<file path="config.mk">
export PLATFORM = ihp-sg13g2
export DESIGN_NAME = prim_oh_rr_arbiter
export DESIGN_NICKNAME = d
export VERILOG_FILES = /design/src/rtl/prim_oh_rr_arbiter.sv
export SDC_FILE = /design/constraint.sdc
export NUM_CORES = 1
export LEC_CHECK = 0
export BUFFER_PORTS_ARGS = -buffer_cell sg13g2_buf_2
export CAP_MARGIN = 10
export CORE_ASPECT_RATIO = 1.4
export CORE_MARGIN = 30
export CORE_UTILIZATION = 45
export CTS_CLUSTER_DIAMETER = 150
export DETAILED_ROUTE_END_ITERATION = 8
export PLACE_DENSITY = 0.81
export SYNTH_ARGS = -nofsm -noshare
export SYNTH_HDL_FRONTEND = slang
export SYNTH_SLANG_ARGS = --single-unit
</file>
<file path="constraint.sdc">
create_clock -name clk_i -period 3.9 [get_ports clk_i]
set_input_delay 0.78 -clock clk_i [delete_from_list [all_inputs] [get_ports clk_i]]
set_output_delay 0.78 -clock clk_i [all_outputs]
set_load 0.1 [all_outputs]
</file>
<file path="src/rtl/prim_oh_rr_arbiter.sv">
// Round-robin arbiter feeding a one-entry registered select stage (one-hot, index, valid)
// for a downstream onehot checker; a checker error latches a sticky fatal and stops arbitration.
module prim_oh_rr_arbiter #(
    parameter int N     = 8,
    parameter int IdxW  = 3,
    parameter int DataW = 32
) (
    input  logic                 clk_i,
    input  logic                 rst_ni,
    input  logic [N-1:0]         req_i,
    input  logic [N*DataW-1:0]   data_i,
    output logic [N-1:0]         gnt_o,
    output logic                 valid_o,
    input  logic                 ready_i,
    output logic [DataW-1:0]     data_o,
    output logic [IdxW-1:0]      idx_o,
    output logic [N-1:0]         oh_o,
    input  logic                 chk_err_i,
    output logic                 fatal_o
);

    typedef enum logic {EMPTY = 1'b0, FULL = 1'b1} state_e;

    state_e             state_q, state_d;
    logic               valid_q;
    logic [DataW-1:0]   data_q, data_d, data_sel;
    logic [IdxW-1:0]    idx_q, idx_d;
    logic [IdxW-1:0]    ptr_q, ptr_d, ptr_next;
    logic [IdxW-1:0]    win, cand_idx;
    logic [N-1:0]       oh_q, oh_d, oh_sel, req_rot;
    logic               fatal_q;
    logic               accept, found, grant;
    int                 cand;

    assign valid_q = (state_q == FULL);
    assign accept  = !fatal_q && (!valid_q || ready_i);

    // Scan ptr_q, ptr_q+1, ... wrapping at N (not 2**IdxW) for the first request.
    always_comb begin
        found    = 1'b0;
        win      = '0;
        cand     = 0;
        cand_idx = '0;
        req_rot  = '0;
        for (int i = 0; i < N; i++) begin
            cand = int'(ptr_q) + i;
            if (cand >= N) cand = cand - N;
            cand_idx = cand[IdxW-1:0];
            req_rot  = req_i >> cand_idx;
            if (!found && req_rot[0]) begin
                found = 1'b1;
                win   = cand_idx;
            end
        end
    end

    always_comb begin
        oh_sel    = '0;
        oh_sel[0] = 1'b1;
        oh_sel    = oh_sel << win;
        data_sel  = DataW'(data_i >> (int'(win) * DataW));
        if (int'(win) == N - 1) ptr_next = '0;
        else                    ptr_next = win + 1'b1;
    end

    // Reset gates the grant so nothing transfers while the stage is held in reset.
    assign grant = accept && found && rst_ni;
    assign gnt_o = grant ? oh_sel : '0;

    always_comb begin
        state_d = state_q;
        data_d  = data_q;
        idx_d   = idx_q;
        oh_d    = oh_q;
        ptr_d   = ptr_q;
        if (grant) begin
            state_d = FULL;
            data_d  = data_sel;
            idx_d   = win;
            oh_d    = oh_sel;
            ptr_d   = ptr_next;
        end else if (!fatal_q && valid_q && ready_i) begin
            state_d = EMPTY;
            oh_d    = '0;
        end
    end

    always_ff @(posedge clk_i or negedge rst_ni) begin
        if (!rst_ni) begin
            state_q <= EMPTY;
            data_q  <= '0;
            idx_q   <= '0;
            oh_q    <= '0;
            ptr_q   <= '0;
            fatal_q <= 1'b0;
        end else begin
            state_q <= state_d;
            data_q  <= data_d;
            idx_q   <= idx_d;
            oh_q    <= oh_d;
            ptr_q   <= ptr_d;
            fatal_q <= fatal_q | chk_err_i;
        end
    end

    assign valid_o = valid_q && !fatal_q;
    assign oh_o    = oh_q;
    assign idx_o   = idx_q;
    assign data_o  = data_q;
    assign fatal_o = fatal_q;

endmodule
</file>
[Word-level counts from Yosys, hierarchy flattened]
Cells that the tools add are included.
Operators by class
  bitwise logic cells: 1
  shift-type cells: 10
  eq/ne operators: 1
  order comparisons: 8
  $add $sub $neg: 16
  multiplexer cells: 30
  reductions and logical operators: 23
Operators by type and width (count)
  right shift 256 x 8 -> 32 bit: 1
  right shift 8 x 3 -> 1 bit: 8
  2-to-1 mux 3 bit: 17
  greater-or-equal comparator 4 bit (second input constant): 7
  2-to-1 mux 8 bit: 3
  subtractor 3 x 1 -> 3 bit (second input constant): 8
  adder 3 x 3 -> 4 bit (second input constant): 4
  logical AND 1 bit: 12
  2-to-1 mux 1 bit: 10
  logical NOT 1 bit: 9
  adder 3 x 2 -> 4 bit (second input constant): 2
  left shift 1 x 3 -> 8 bit (first input constant): 1
  adder 3 x 1 -> 4 bit (second input constant): 1
  greater-or-equal comparator 3 x 4 -> 1 bit (second input constant): 1
  adder 3 x 1 -> 3 bit (second input constant): 1
  == test 3 x 1 -> 1 bit (second input constant): 1
  nonzero test 2 bit: 1
  logical OR 1 bit: 1
  OR 1 bit: 1
Storage, ports and cells
  output and inout bits: 53
  bits in registers: 48
  input bits: 268

[Logic depth before layout (Yosys ltp)]
Gate-level depths: netlist of run 1.
  depth after elaboration: 28
  depth in mapped cells: 16
  gate-level depth less buffers: 10

[Worst setup path before layout of run 1]
OpenSTA, ideal clock, no wires.
  path kind: in2out
  start point: input req_i[2]
  end point: output gnt_o[6]
  data required time: 3120 ps
  cell stages on the path: 11
  data arrival time: 2731 ps
  slack: 389 ps
  path buffers: 3
  cells stage by stage: buf_4 > mux4_1 > a221oi_1 > and4_1 > nand3b_1 > a21oi_2 > nor2b_1 > mux4_1 > buf_8 > buf_4 > nor4_2
On the way
  word-level cells in the longest chain between the ends: 26
RTL lines
  start: declaration: line 10  | input logic [N-1:0] req_i,
  right shift 8 x 3 -> 1 bit: line 49  | req_rot = req_i >> cand_idx;
  2-to-1 mux 1 bit: line 50  | if (!found && req_rot[0]) begin
  logical NOT 1 bit: line 50
  logical AND 1 bit: line 50
  2-to-1 mux 1 bit: line 50
  logical NOT 1 bit: line 50
  logical AND 1 bit: line 50
  2-to-1 mux 1 bit: line 50
  [... 9 more ...]
  logical NOT 1 bit: line 50
  logical AND 1 bit: line 50
  2-to-1 mux 1 bit: line 50
  logical NOT 1 bit: line 50
  logical AND 1 bit: line 50
  2-to-1 mux 1 bit: line 50
  logical AND 1 bit (2 in a row): line 67  | assign grant = accept && found && rst_ni;
  2-to-1 mux 8 bit *: line 68  | assign gnt_o = grant ? oh_sel : '0;
  end: declaration: line 12  | output logic [N-1:0] gnt_o,
Every way passes the cells marked *; elsewhere a longest branch is shown, timed or not.

[Worst setup path in the final report of run 1]
  start point: input req_i[6]
  end point: output gnt_o[0]
Same word-level chain as after synthesis.

==> flow_metrics.py, run 1 <==
metrics = {
    "outcome": {
        "status": "finished, final reports clean",
    },
    "floorplanning": {
        "tap_cells": 0,
        "start_util": 0.460,
        "coreArea_um2": 18300,
        "pin_count": 321,
        "fp-row-count": 42,
        "die_w_um": 176,
        "dieArea_um2": 38900,
        "die_h_um": 222,
    },
    "final_layout": {
        "final_common_cell": "buf_2",
        "final_cell_mix": "buf_2, mux4_1, buf_1",
        "drive_gt1_frac": 0.430,
        "finalNetCount": 1045,
        "fill_cells": 932,
        "syn2layout_area_growth_pct": 34.8,
        "n_antenna_cell": 0,
        "design_area_um2": 11300,
    },
    "power_and_ir_drop": {
        "netSwitchingFraction": 0.367,
        "internal-power_mw": 2.38,
        "p_total_mw": 3.76,
        "sequentialPowerShare": 0.227,
        "p_sw_mw": 1.38,
        "power_leakage_nw": 524,
        "clock_power_share": 0.077,
        "power_density_nw_per_um2": 331,
        "vdd_drop_max_mv": 3.80,
        "power.share.combinational": 0.696,
    },
    "route": {
        "drc_errors": 0,
        "viasPerCell": 6.54,
        "first_pass_iters": 4,
        "num_vias": 5066,
        "ant_nets": 0,
        "drt_iter0_drc": 310,
        "wirelength_um": 32300,
        "wl_per_cell_um": 41.6,
    },
    "yosys": {
        "postSynthCellCount": 435,
        "syn_area_um2": 8400,
        "synth_top_area_share": 0.322,
        "ys_types": 34,
        "yosys-top-cells-area": "mux4_1, dfrbpq_1, o21ai_1",
        "synth_area_per_cell_um2": 19.3,
        "synth_seq_area_share": 0.280,
        "yosys_register_bits": 48,
        "synthesis.nets": 703,
        "yosys_warnings": 1,
        "yosysTopAreaCell": "mux4_1",
    },
    "timing": {
        "max_freq_mhz": 298,
        "fin_crit_sh": 0.860,
        "worst_slew_pin_slew_ns": 0.426,
        "fanout_violations": 0,
        "post-route-min-period_ns": 3.35,
        "setup_tns_ns": 0,
        "relSlewSlack": 0.830,
        "setup_viol": 0,
        "drv_slew": 0,
        "skew_ns": 0.00293,
        "hold_viol": 0,
        "rsz0062_at_grt": "no",
    },
    "clocking": {
        "cts-root-buf": "buf_8",
        "cts_setup_buffers": 0,
        "cts_buffers": 9,
        "max-clock-path-buffers": 2,
        "clkTransAtPathRegs_ns": 0.03,
        "ctsResizeCount": 0,
        "ctsHoldBuffers": 0,
        "cts_tree": "done",
        "clk_latency_ns": 0.18,
        "cts.htree.levels": 3,
        "clock_sinks": 48,
    },
    "global_route": {
        "antenna_found_initial": 0,
        "grtUsageTotal": 0.108,
        "grt_pass1_vias": 5186,
        "grt_max_degree": 9,
        "grt_pass1_wl_um": 44200,
        "grt_overflow_total": 0,
    },
    "setup_path": {
        "critical-path-top-delay-family": "buffers and inverters",
        "r2r_cells": 15,
        "r2r_start": "ptr_q[1]",
        "crit_fanout": 8,
        "criticalPathCategory": "input port to output port",
        "crit_path_top_delay_cell": "a21o_1",
        "critPathMaxStageDelay_ns": 0.20,
        "worstPathArrival_ns": 2.57,
        "cp-start-kind": "input port",
        "cp_cell_sequence": "buf_2, buf_1, mux2_1, mux2_1, mux2_1, nor2_1, a21oi_1, nor2b_1, a21o_1, buf_1, and2_1, and2_1, buf_16",
        "endpoint_kind": "output port",
        "worstReg2RegEnd": "data_o[8]",
        "cp_common_cell": "mux2_1",
        "critPathBufInv": 4,
        "r2r_slack_ns": 0.77,
        "critPathRequiredTime_ns": 3.12,
    },
    "hold_path": {
        "holdPathEnd": "oh_o[4]",
        "worstHoldStart": "oh_o[4]",
        "worstHoldPathCells": 2,
        "hold_path.class": "flip-flop to flip-flop",
    },
    "placement": {
        "port_buffers": 320,
        "post-dp-hpwl_um": 28900,
        "place.gp.congestion": 0.681,
        "place_area_um2": 11100,
    },
    "job": {
        "maxCapViolations": 0,
    },
}
==> power by group through the flow <==
stage	Combinational, mW	Clock [mW]	Sequential, mW
final	2.61	0.289	0.853
after detailed placement	2.60	0	0.857
after floorplan	2.04	0	1.20
after CTS	2.60	0.295	0.854
after global routing	2.73	0.313	0.861
after global placement	2.56	0	0.854
==> worst min-delay path: stages (launching register included) <==
cell and delay (ns):
dfrbpq_1 0.17, nand2_1 0.04, o21ai_1 0.04
==> cells by family after synthesis <==
| logic type | count (synthesis) | share of synthesized area |
|---|---|---|
| flip-flops | 48 | 0.280 |
| AO/OA/AOI/OAI | 116 | 0.143 |
| AND/OR/NAND/NOR | 93 | 0.100 |
| multiplexers | 87 | 0.356 |
| buffers and inverters | 89 | 0.117 |
| XOR/XNOR | 2 | 0.00345 |
==> worst max path at each step <==
stage,depth (start not counted),slack [ns],startpoint,end
2_1_floorplan,11,0.39,req_i[2],gnt_o[6]
3_3_place_gp,10,0.56,req_i[2],gnt_o[5]
3_5_place_dp,15,0.49,req_i[6],data_o[14]
4_1_cts,11,0.52,req_i[6],gnt_o[5]
5_1_grt,11,0.35,req_i[6],gnt_o[5]
6_report,13,0.55,req_i[6],gnt_o[0]
==> sequential cells by signal, summed over array words and instances (netlist names) <==
name     cells
data_o      32
fatal_o      1
idx_o        3
oh_o         8
ptr_q        3
state_q      1
==> Yosys cell counts <==
| master | number |
|---|---|
| a221oi_1 | 7 |
| nor2b_1 | 12 |
| inv_1 | 39 |
| a21oi_2 | 1 |
| o21ai_1 | 47 |
| nand2b_1 | 11 |
| buf_4 | 14 |
| nor3_2 | 1 |
| or3_1 | 1 |
| and2_1 | 7 |
| nor4_1 | 1 |
| nand3_1 | 5 |
| a21o_1 | 11 |
| xnor2_1 | 1 |
| a22oi_1 | 36 |
| dfrbpq_1 | 48 |
| xor2_1 | 1 |
| and3_1 | 2 |
| or2_1 | 2 |
| nor2_1 | 17 |
| nor4_2 | 1 |
| mux2_1 | 16 |
| nor3_1 | 5 |
| and4_1 | 1 |
| nand3b_1 | 5 |
| nand2_1 | 19 |
| buf_8 | 5 |
| buf_2 | 21 |
| nand4_1 | 2 |
| buf_1 | 5 |
| nor2_2 | 1 |
| a21oi_1 | 14 |
| mux4_1 | 71 |
| buf_16 | 5 |
==> metal layers <==
layer,share of wire,track usage,routed length (um)
Metal5,0,0,0
Metal4,0.047,0.00626,1520
Metal3,0.48,0.181,15400
Metal2,0.48,0.254,15400
==> stage by stage <==
step,cells,setup slack [ns],hold WS [ns],util
2_1_floorplan,435,0.389,0.282,-
3_3_place_gp,766,0.561,0.274,0.608
3_5_place_dp,766,0.491,0.277,0.608
4_1_cts,775,0.521,0.286,0.620
5_1_grt,775,0.353,0.307,0.620
6_report,775,0.546,0.285,0.620
==> final cells by class <==
cell class | instances | area [um2] | area share
repair buffers | 381 | 3490 | 0.308
multi-input cells | 298 | 5070 | 0.447
inverters | 39 | 212 | 0.0187
flip-flops and latches | 48 | 2350 | 0.207
clock buffers | 9 | 212 | 0.0187
Note: power is estimated with default switching activity, not from simulation.
==> run 2: changes to the inputs <==
--- a/config.mk
+++ b/config.mk
@@ -13,6 +13,7 @@
 export CTS_CLUSTER_DIAMETER = 150
 export DETAILED_ROUTE_END_ITERATION = 8
 export PLACE_DENSITY = 0.81
+export REMOVE_ABC_BUFFERS = 1
 export SYNTH_ARGS = -nofsm -noshare
 export SYNTH_HDL_FRONTEND = slang
 export SYNTH_SLANG_ARGS = --single-unit
==> run 2 against run 1 <==
Clock skew about the same. First-iteration DRC count rose by 25%. Clock-buffer cell count is the same. Wire length is 2.0% lower. Critical endpoint is now gnt_o[7]. Final area rose by 0.32%. Global-route usage fell by 0.40 points. Sequential share of layout area shrank 0.066 points. Utilization is 0.20 points higher.
==> flow_metrics.py, run 2 (synthesized netlist as in run 1, its figures left out) <==
metrics = {
    "outcome": {
        "status": "finished, final reports clean",
    },
    "timing": {
        "worst_slew_pin_slew_ns": 0.384,
        "relSlewSlack": 0.847,
        "drv_slew": 0,
        "setup_viol": 0,
        "rsz0062_at_grt": "no",
        "max_freq_mhz": 289,
        "post-route-min-period_ns": 3.45,
        "fin_crit_sh": 0.886,
        "skew_ns": 0.00246,
        "whs_ns": 0.290,
        "setup_slack_ns": 0.445,
        "hold_viol": 0,
        "fanout_violations": 0,
    },
    "placement": {
        "place.gp.congestion": 0.666,
        "post-dp-hpwl_um": 28200,
        "port_buffers": 320,
        "place_ws_ns": 0.446,
        "place_area_um2": 11200,
        "dp_cells": 771,
    },
    "final_layout": {
        "final_cell_mix": "buf_2, mux4_1, buf_1",
        "drive_gt1_frac": 0.427,
        "instances_no_fill": 780,
        "largest_reg_flops": 32,
        "n_antenna_cell": 0,
        "syn2layout_area_growth_pct": 35.3,
        "finalNetCount": 1050,
        "design_area_um2": 11400,
        "final_common_cell": "buf_2",
    },
    "route": {
        "wirelength_um": 31600,
        "first_pass_iters": 5,
        "wl_per_cell_um": 40.5,
        "dr_wl_metal4_um": 1560,
        "wl_metal3_um": 13900,
        "drc_errors": 0,
        "drt_iter0_drc": 388,
        "ant_nets": 0,
        "viasPerCell": 6.58,
        "wirelength_metal2_um": 16100,
        "num_vias": 5133,
    },
    "power_and_ir_drop": {
        "vdd_drop_max_mv": 3.36,
        "power_density_nw_per_um2": 332,
        "power_leakage_nw": 517,
    },
    "setup_path": {
        "crit_fanout": 8,
        "critPathMaxStageDelay_ns": 0.27,
        "r2r_slack_ns": 0.68,
        "critPathRequiredTime_ns": 3.12,
        "r2r_cells": 15,
        "worstPathArrival_ns": 2.67,
        "worstReg2RegEnd": "data_o[15]",
        "crit_path_top_delay_cell": "mux4_1",
        "cp_cell_sequence": "buf_2, buf_1, mux4_1, mux2_1, nand3b_1, nor2b_1, nor3_1, nor2_1, mux4_1, nor2_2, and2_1, buf_2",
        "criticalPathCategory": "input port to output port",
        "r2r_start": "ptr_q[1]",
        "endpoint_kind": "output port",
        "cp-start-kind": "input port",
    },
    "clocking": {
        "clock_sinks": 48,
        "max-clock-path-buffers": 2,
        "ctsHoldBuffers": 0,
        "cts_setup_buffers": 0,
        "cts_tree": "done",
        "ctsResizeCount": 0,
        "clkTransAtPathRegs_ns": 0.03,
        "cts-root-buf": "buf_8",
        "clk_latency_ns": 0.18,
        "cts_buffers": 9,
        "cts.htree.levels": 3,
    },
    "floorplanning": {
        "coreArea_um2": 18300,
        "die_w_um": 176,
        "dieArea_um2": 38900,
        "die_h_um": 222,
        "pin_count": 321,
        "fp-row-count": 42,
        "start_util": 0.460,
        "tap_cells": 0,
    },
    "hold_path": {
        "worstHoldStart": "oh_o[4]",
        "worstHoldPathCells": 2,
        "holdPathEnd": "oh_o[4]",
        "hold_path.class": "flip-flop to flip-flop",
    },
    "global_route": {
        "grt_pass1_vias": 5154,
        "grt_overflow_total": 0,
        "antenna_found_initial": 0,
        "grtUsageTotal": 0.104,
        "grt_pass1_wl_um": 43300,
        "grt_max_degree": 9,
    },
    "job": {
        "maxCapViolations": 0,
    },
}
run 2: final cells by class:
class / instances / area [um2]
Clock buffer: 9 / 212
Fill cell: 953 / 6920
Multi-Input combinational cell: 298 / 5070
Sequential cell: 48 / 2350
Timing Repair Buffer: 386 / 3530
Inverter: 39 / 212
run 2: critical path, delay by kind of cell:
family | cells | cell delay, ns
simple gates | 6 | 0.79
mux | 3 | 0.67
buf+inv | 3 | 0.43
run 2: worst max path at each step:
stage	end	from	slack (ns)
finish	gnt_o[7]	req_i[3]	0.45
global route	gnt_o[2]	req_i[3]	0.34
CTS	gnt_o[7]	req_i[3]	0.49
global placement	data_o[15]	req_i[3]	0.57
detailed placement	data_o[15]	req_i[3]	0.45
floorplan	gnt_o[2]	req_i[5]	-0.98
run 2: stage by stage:
| stage | util | total power [mW] | TNS [ns] |
|---|---|---|---|
| after floorplan | - | 3.36 | -6.78 |
| after global placement | 0.610 | 3.40 | 0 |
| after detailed placement | 0.610 | 3.47 | 0 |
| after CTS | 0.622 | 3.77 | 0 |
| after global routing | 0.622 | 3.91 | 0 |
| final | 0.622 | 3.77 | 0 |
run 2: power by group:
group          switching, mW  internal (mW)
sequential            0.0458          0.807
combinational           1.23           1.41
clock                  0.119          0.170
total                   1.39           2.38
run 2: routing by layer:
layer,global-route usage,part of all wire
Metal2,0.267,0.51
Metal3,0.157,0.44
Metal4,0.00672,0.049
Metal5,0,0
==> run 3: changes to the inputs <==
--- a/config.mk
+++ b/config.mk
@@ -7,12 +7,14 @@
 export LEC_CHECK = 0
 export BUFFER_PORTS_ARGS = -buffer_cell sg13g2_buf_2
 export CAP_MARGIN = 10
+export CELL_PAD_IN_SITES_DETAIL_PLACEMENT = 2
+export CELL_PAD_IN_SITES_GLOBAL_PLACEMENT = 2
 export CORE_ASPECT_RATIO = 1.4
 export CORE_MARGIN = 30
-export CORE_UTILIZATION = 45
+export CORE_UTILIZATION = 30
 export CTS_CLUSTER_DIAMETER = 150
 export DETAILED_ROUTE_END_ITERATION = 8
-export PLACE_DENSITY = 0.81
+export PLACE_DENSITY = 0.88
 export REMOVE_ABC_BUFFERS = 1
 export SYNTH_ARGS = -nofsm -noshare
 export SYNTH_HDL_FRONTEND = slang
==> run 3 against run 2 <==
Worst setup slack got worse by 0.14 ns. Flip-flop and latch count is the same. Clock-buffer cell count stayed put. Power grew 1.6%. Register-to-register slack worse by 0.12 ns. Wire length grew 20%. Sequential power about the same. Largest power group unchanged. Highest routed layer is now Metal5.
==> flow_metrics.py, run 3 (synthesized netlist as in run 1, its figures left out) <==
metrics = {
    "clocking": {
        "ctsHoldBuffers": 0,
        "cts_buffers": 9,
        "cts_tree": "done",
        "ctsResizeCount": 0,
        "max-clock-path-buffers": 2,
        "cts-root-buf": "buf_8",
        "cts_setup_buffers": 0,
        "clock_sinks": 48,
        "cts.htree.levels": 3,
        "clk_latency_ns": 0.17,
        "clkTransAtPathRegs_ns": 0.03,
    },
    "route": {
        "viasPerCell": 6.62,
        "first_pass_iters": 4,
        "num_vias": 5146,
        "wirelength_um": 37800,
        "drt_iter0_drc": 387,
        "wl_per_cell_um": 48.7,
        "ant_nets": 0,
        "drc_errors": 0,
    },
    "final_layout": {
        "n_antenna_cell": 0,
        "final_common_cell": "buf_2",
        "multi_input_area_um2": 5070,
        "largest_reg_flops": 32,
        "seq_area_um2": 2350,
        "finalNetCount": 1047,
        "fill_cells": 1895,
        "final_cell_mix": "buf_2, mux4_1, buf_1",
        "design_area_um2": 11400,
        "syn2layout_area_growth_pct": 35.8,
        "drive_gt1_frac": 0.429,
    },
    "timing": {
        "setup_slack_ns": 0.308,
        "rsz0062_at_grt": "no",
        "relSlewSlack": 0.828,
        "hold_viol": 0,
        "post-route-min-period_ns": 3.59,
        "fanout_violations": 0,
        "drv_slew": 0,
        "fin_crit_sh": 0.921,
        "max_freq_mhz": 278,
        "setup_viol": 0,
        "worst_slew_pin_slew_ns": 0.431,
        "skew_ns": 0.00270,
    },
    "setup_path": {
        "r2r_slack_ns": 0.56,
        "crit_path_top_delay_cell": "mux4_1",
        "endpoint_kind": "output port",
        "critPathBufInv": 4,
        "criticalPathCategory": "input port to output port",
        "cp_cell_sequence": "buf_2, buf_1, mux4_1, a221oi_1, nand3b_1, nor2b_1, nor3_1, nor2_1, mux4_1, buf_1, nand2_1, nor2_1, buf_2",
        "critPathMaxStageDelay_ns": 0.30,
        "critPathRequiredTime_ns": 3.12,
        "cp-start-kind": "input port",
        "crit_fanout": 8,
        "worstPathArrival_ns": 2.81,
        "critical-path-top-delay-family": "simple AND/OR/NAND/NOR gates",
    },
    "power_and_ir_drop": {
        "power_density_nw_per_um2": 336,
        "clock_power_share": 0.078,
        "internal-power_mw": 2.38,
        "sequentialPowerShare": 0.222,
        "netSwitchingFraction": 0.379,
        "vdd_drop_max_mv": 3.87,
        "p_sw_mw": 1.45,
        "power_leakage_nw": 1080,
        "power.share.combinational": 0.700,
    },
    "global_route": {
        "grt_max_degree": 9,
        "grt_pass1_vias": 5481,
        "grtUsageTotal": 0.0929,
        "grt_pass1_wl_um": 50900,
        "antenna_found_initial": 0,
        "grt_overflow_total": 0,
    },
    "hold_path": {
        "hold_path.class": "flip-flop to flip-flop",
    },
    "placement": {
        "place.gp.congestion": 0.650,
        "post-dp-hpwl_um": 33900,
        "place_ws_ns": 0.301,
        "port_buffers": 320,
        "place_area_um2": 11200,
    },
    "floorplanning": {
        "die_w_um": 201,
        "start_util": 0.303,
        "die_h_um": 258,
        "fp-row-count": 52,
        "pin_count": 321,
        "tap_cells": 0,
        "dieArea_um2": 52000,
        "coreArea_um2": 27700,
    },
    "outcome": {
        "status": "finished, final reports clean",
    },
    "job": {
        "maxCapViolations": 0,
    },
}
[run 3: per-stage QoR]
stage                     instances  utilization  power (mW)  hold slack [ns]  setup TNS, ns
after detailed placement        768        0.404        3.54            0.287              0
after global placement          768        0.404        3.44            0.275              0
final                           777        0.411        3.83            0.287              0
after floorplan                 385            -        3.36            0.282          -6.78
after CTS                       777        0.411        3.85            0.296              0
after global routing            777        0.411        3.99            0.310              0
[run 3: final cells by class]
type | instances | share of cell area
clock buffer | 9 | 0.0186
inverter | 39 | 0.0186
multi-input combinational | 298 | 0.444
sequential | 48 | 0.206
timing repair buffer | 383 | 0.313
[run 3: metal layers]
metal / routed length (um) / vias up / global-route usage
Metal1: - / 2460 / -
Metal2: 22300 / 2570 / 0.261
Metal3: 14400 / 114 / 0.123
Metal4: 1040 / 2 / 0.00248
Metal5: 6 / - / 0
[run 3: worst register-to-register path, stage delays in order, from the launching register on]
cell and delay (ns):
dfrbpq_1 0.26, buf_1 0.18, buf_1 0.23, mux2_1 0.27
nand3_1 0.08, nand3_1 0.21, a21oi_1 0.16, nor2b_1 0.13
mux4_1 0.29, buf_1 0.25, buf_1 0.31, buf_1 0.30
mux4_1 0.32, a22oi_1 0.13, o21ai_1 0.09
[run 3: worst paths after layout]
kind / endpoint / cells past startpoint / start
setup reg to reg: data_o[26] / 14 / ptr_q[1]
setup / recovery: gnt_o[4] / 13 / req_i[4]
max in group asynchronous: oh_o[3] / 4 / rst_ni
hold reg to reg: oh_o[4] / 2 / oh_o[4]
min in group asynchronous: data_o[26] / 1 / rst_ni
hold / removal: oh_o[4] / 2 / oh_o[4]
[run 3: power by group through the flow]
stage	registers, mW	clock network (mW)	logic [mW]
after floorplan	1.23	0	2.13
after global placement	0.854	0	2.58
after detailed placement	0.857	0	2.68
after CTS	0.853	0.307	2.69
after global routing	0.862	0.326	2.80
final	0.852	0.298	2.68
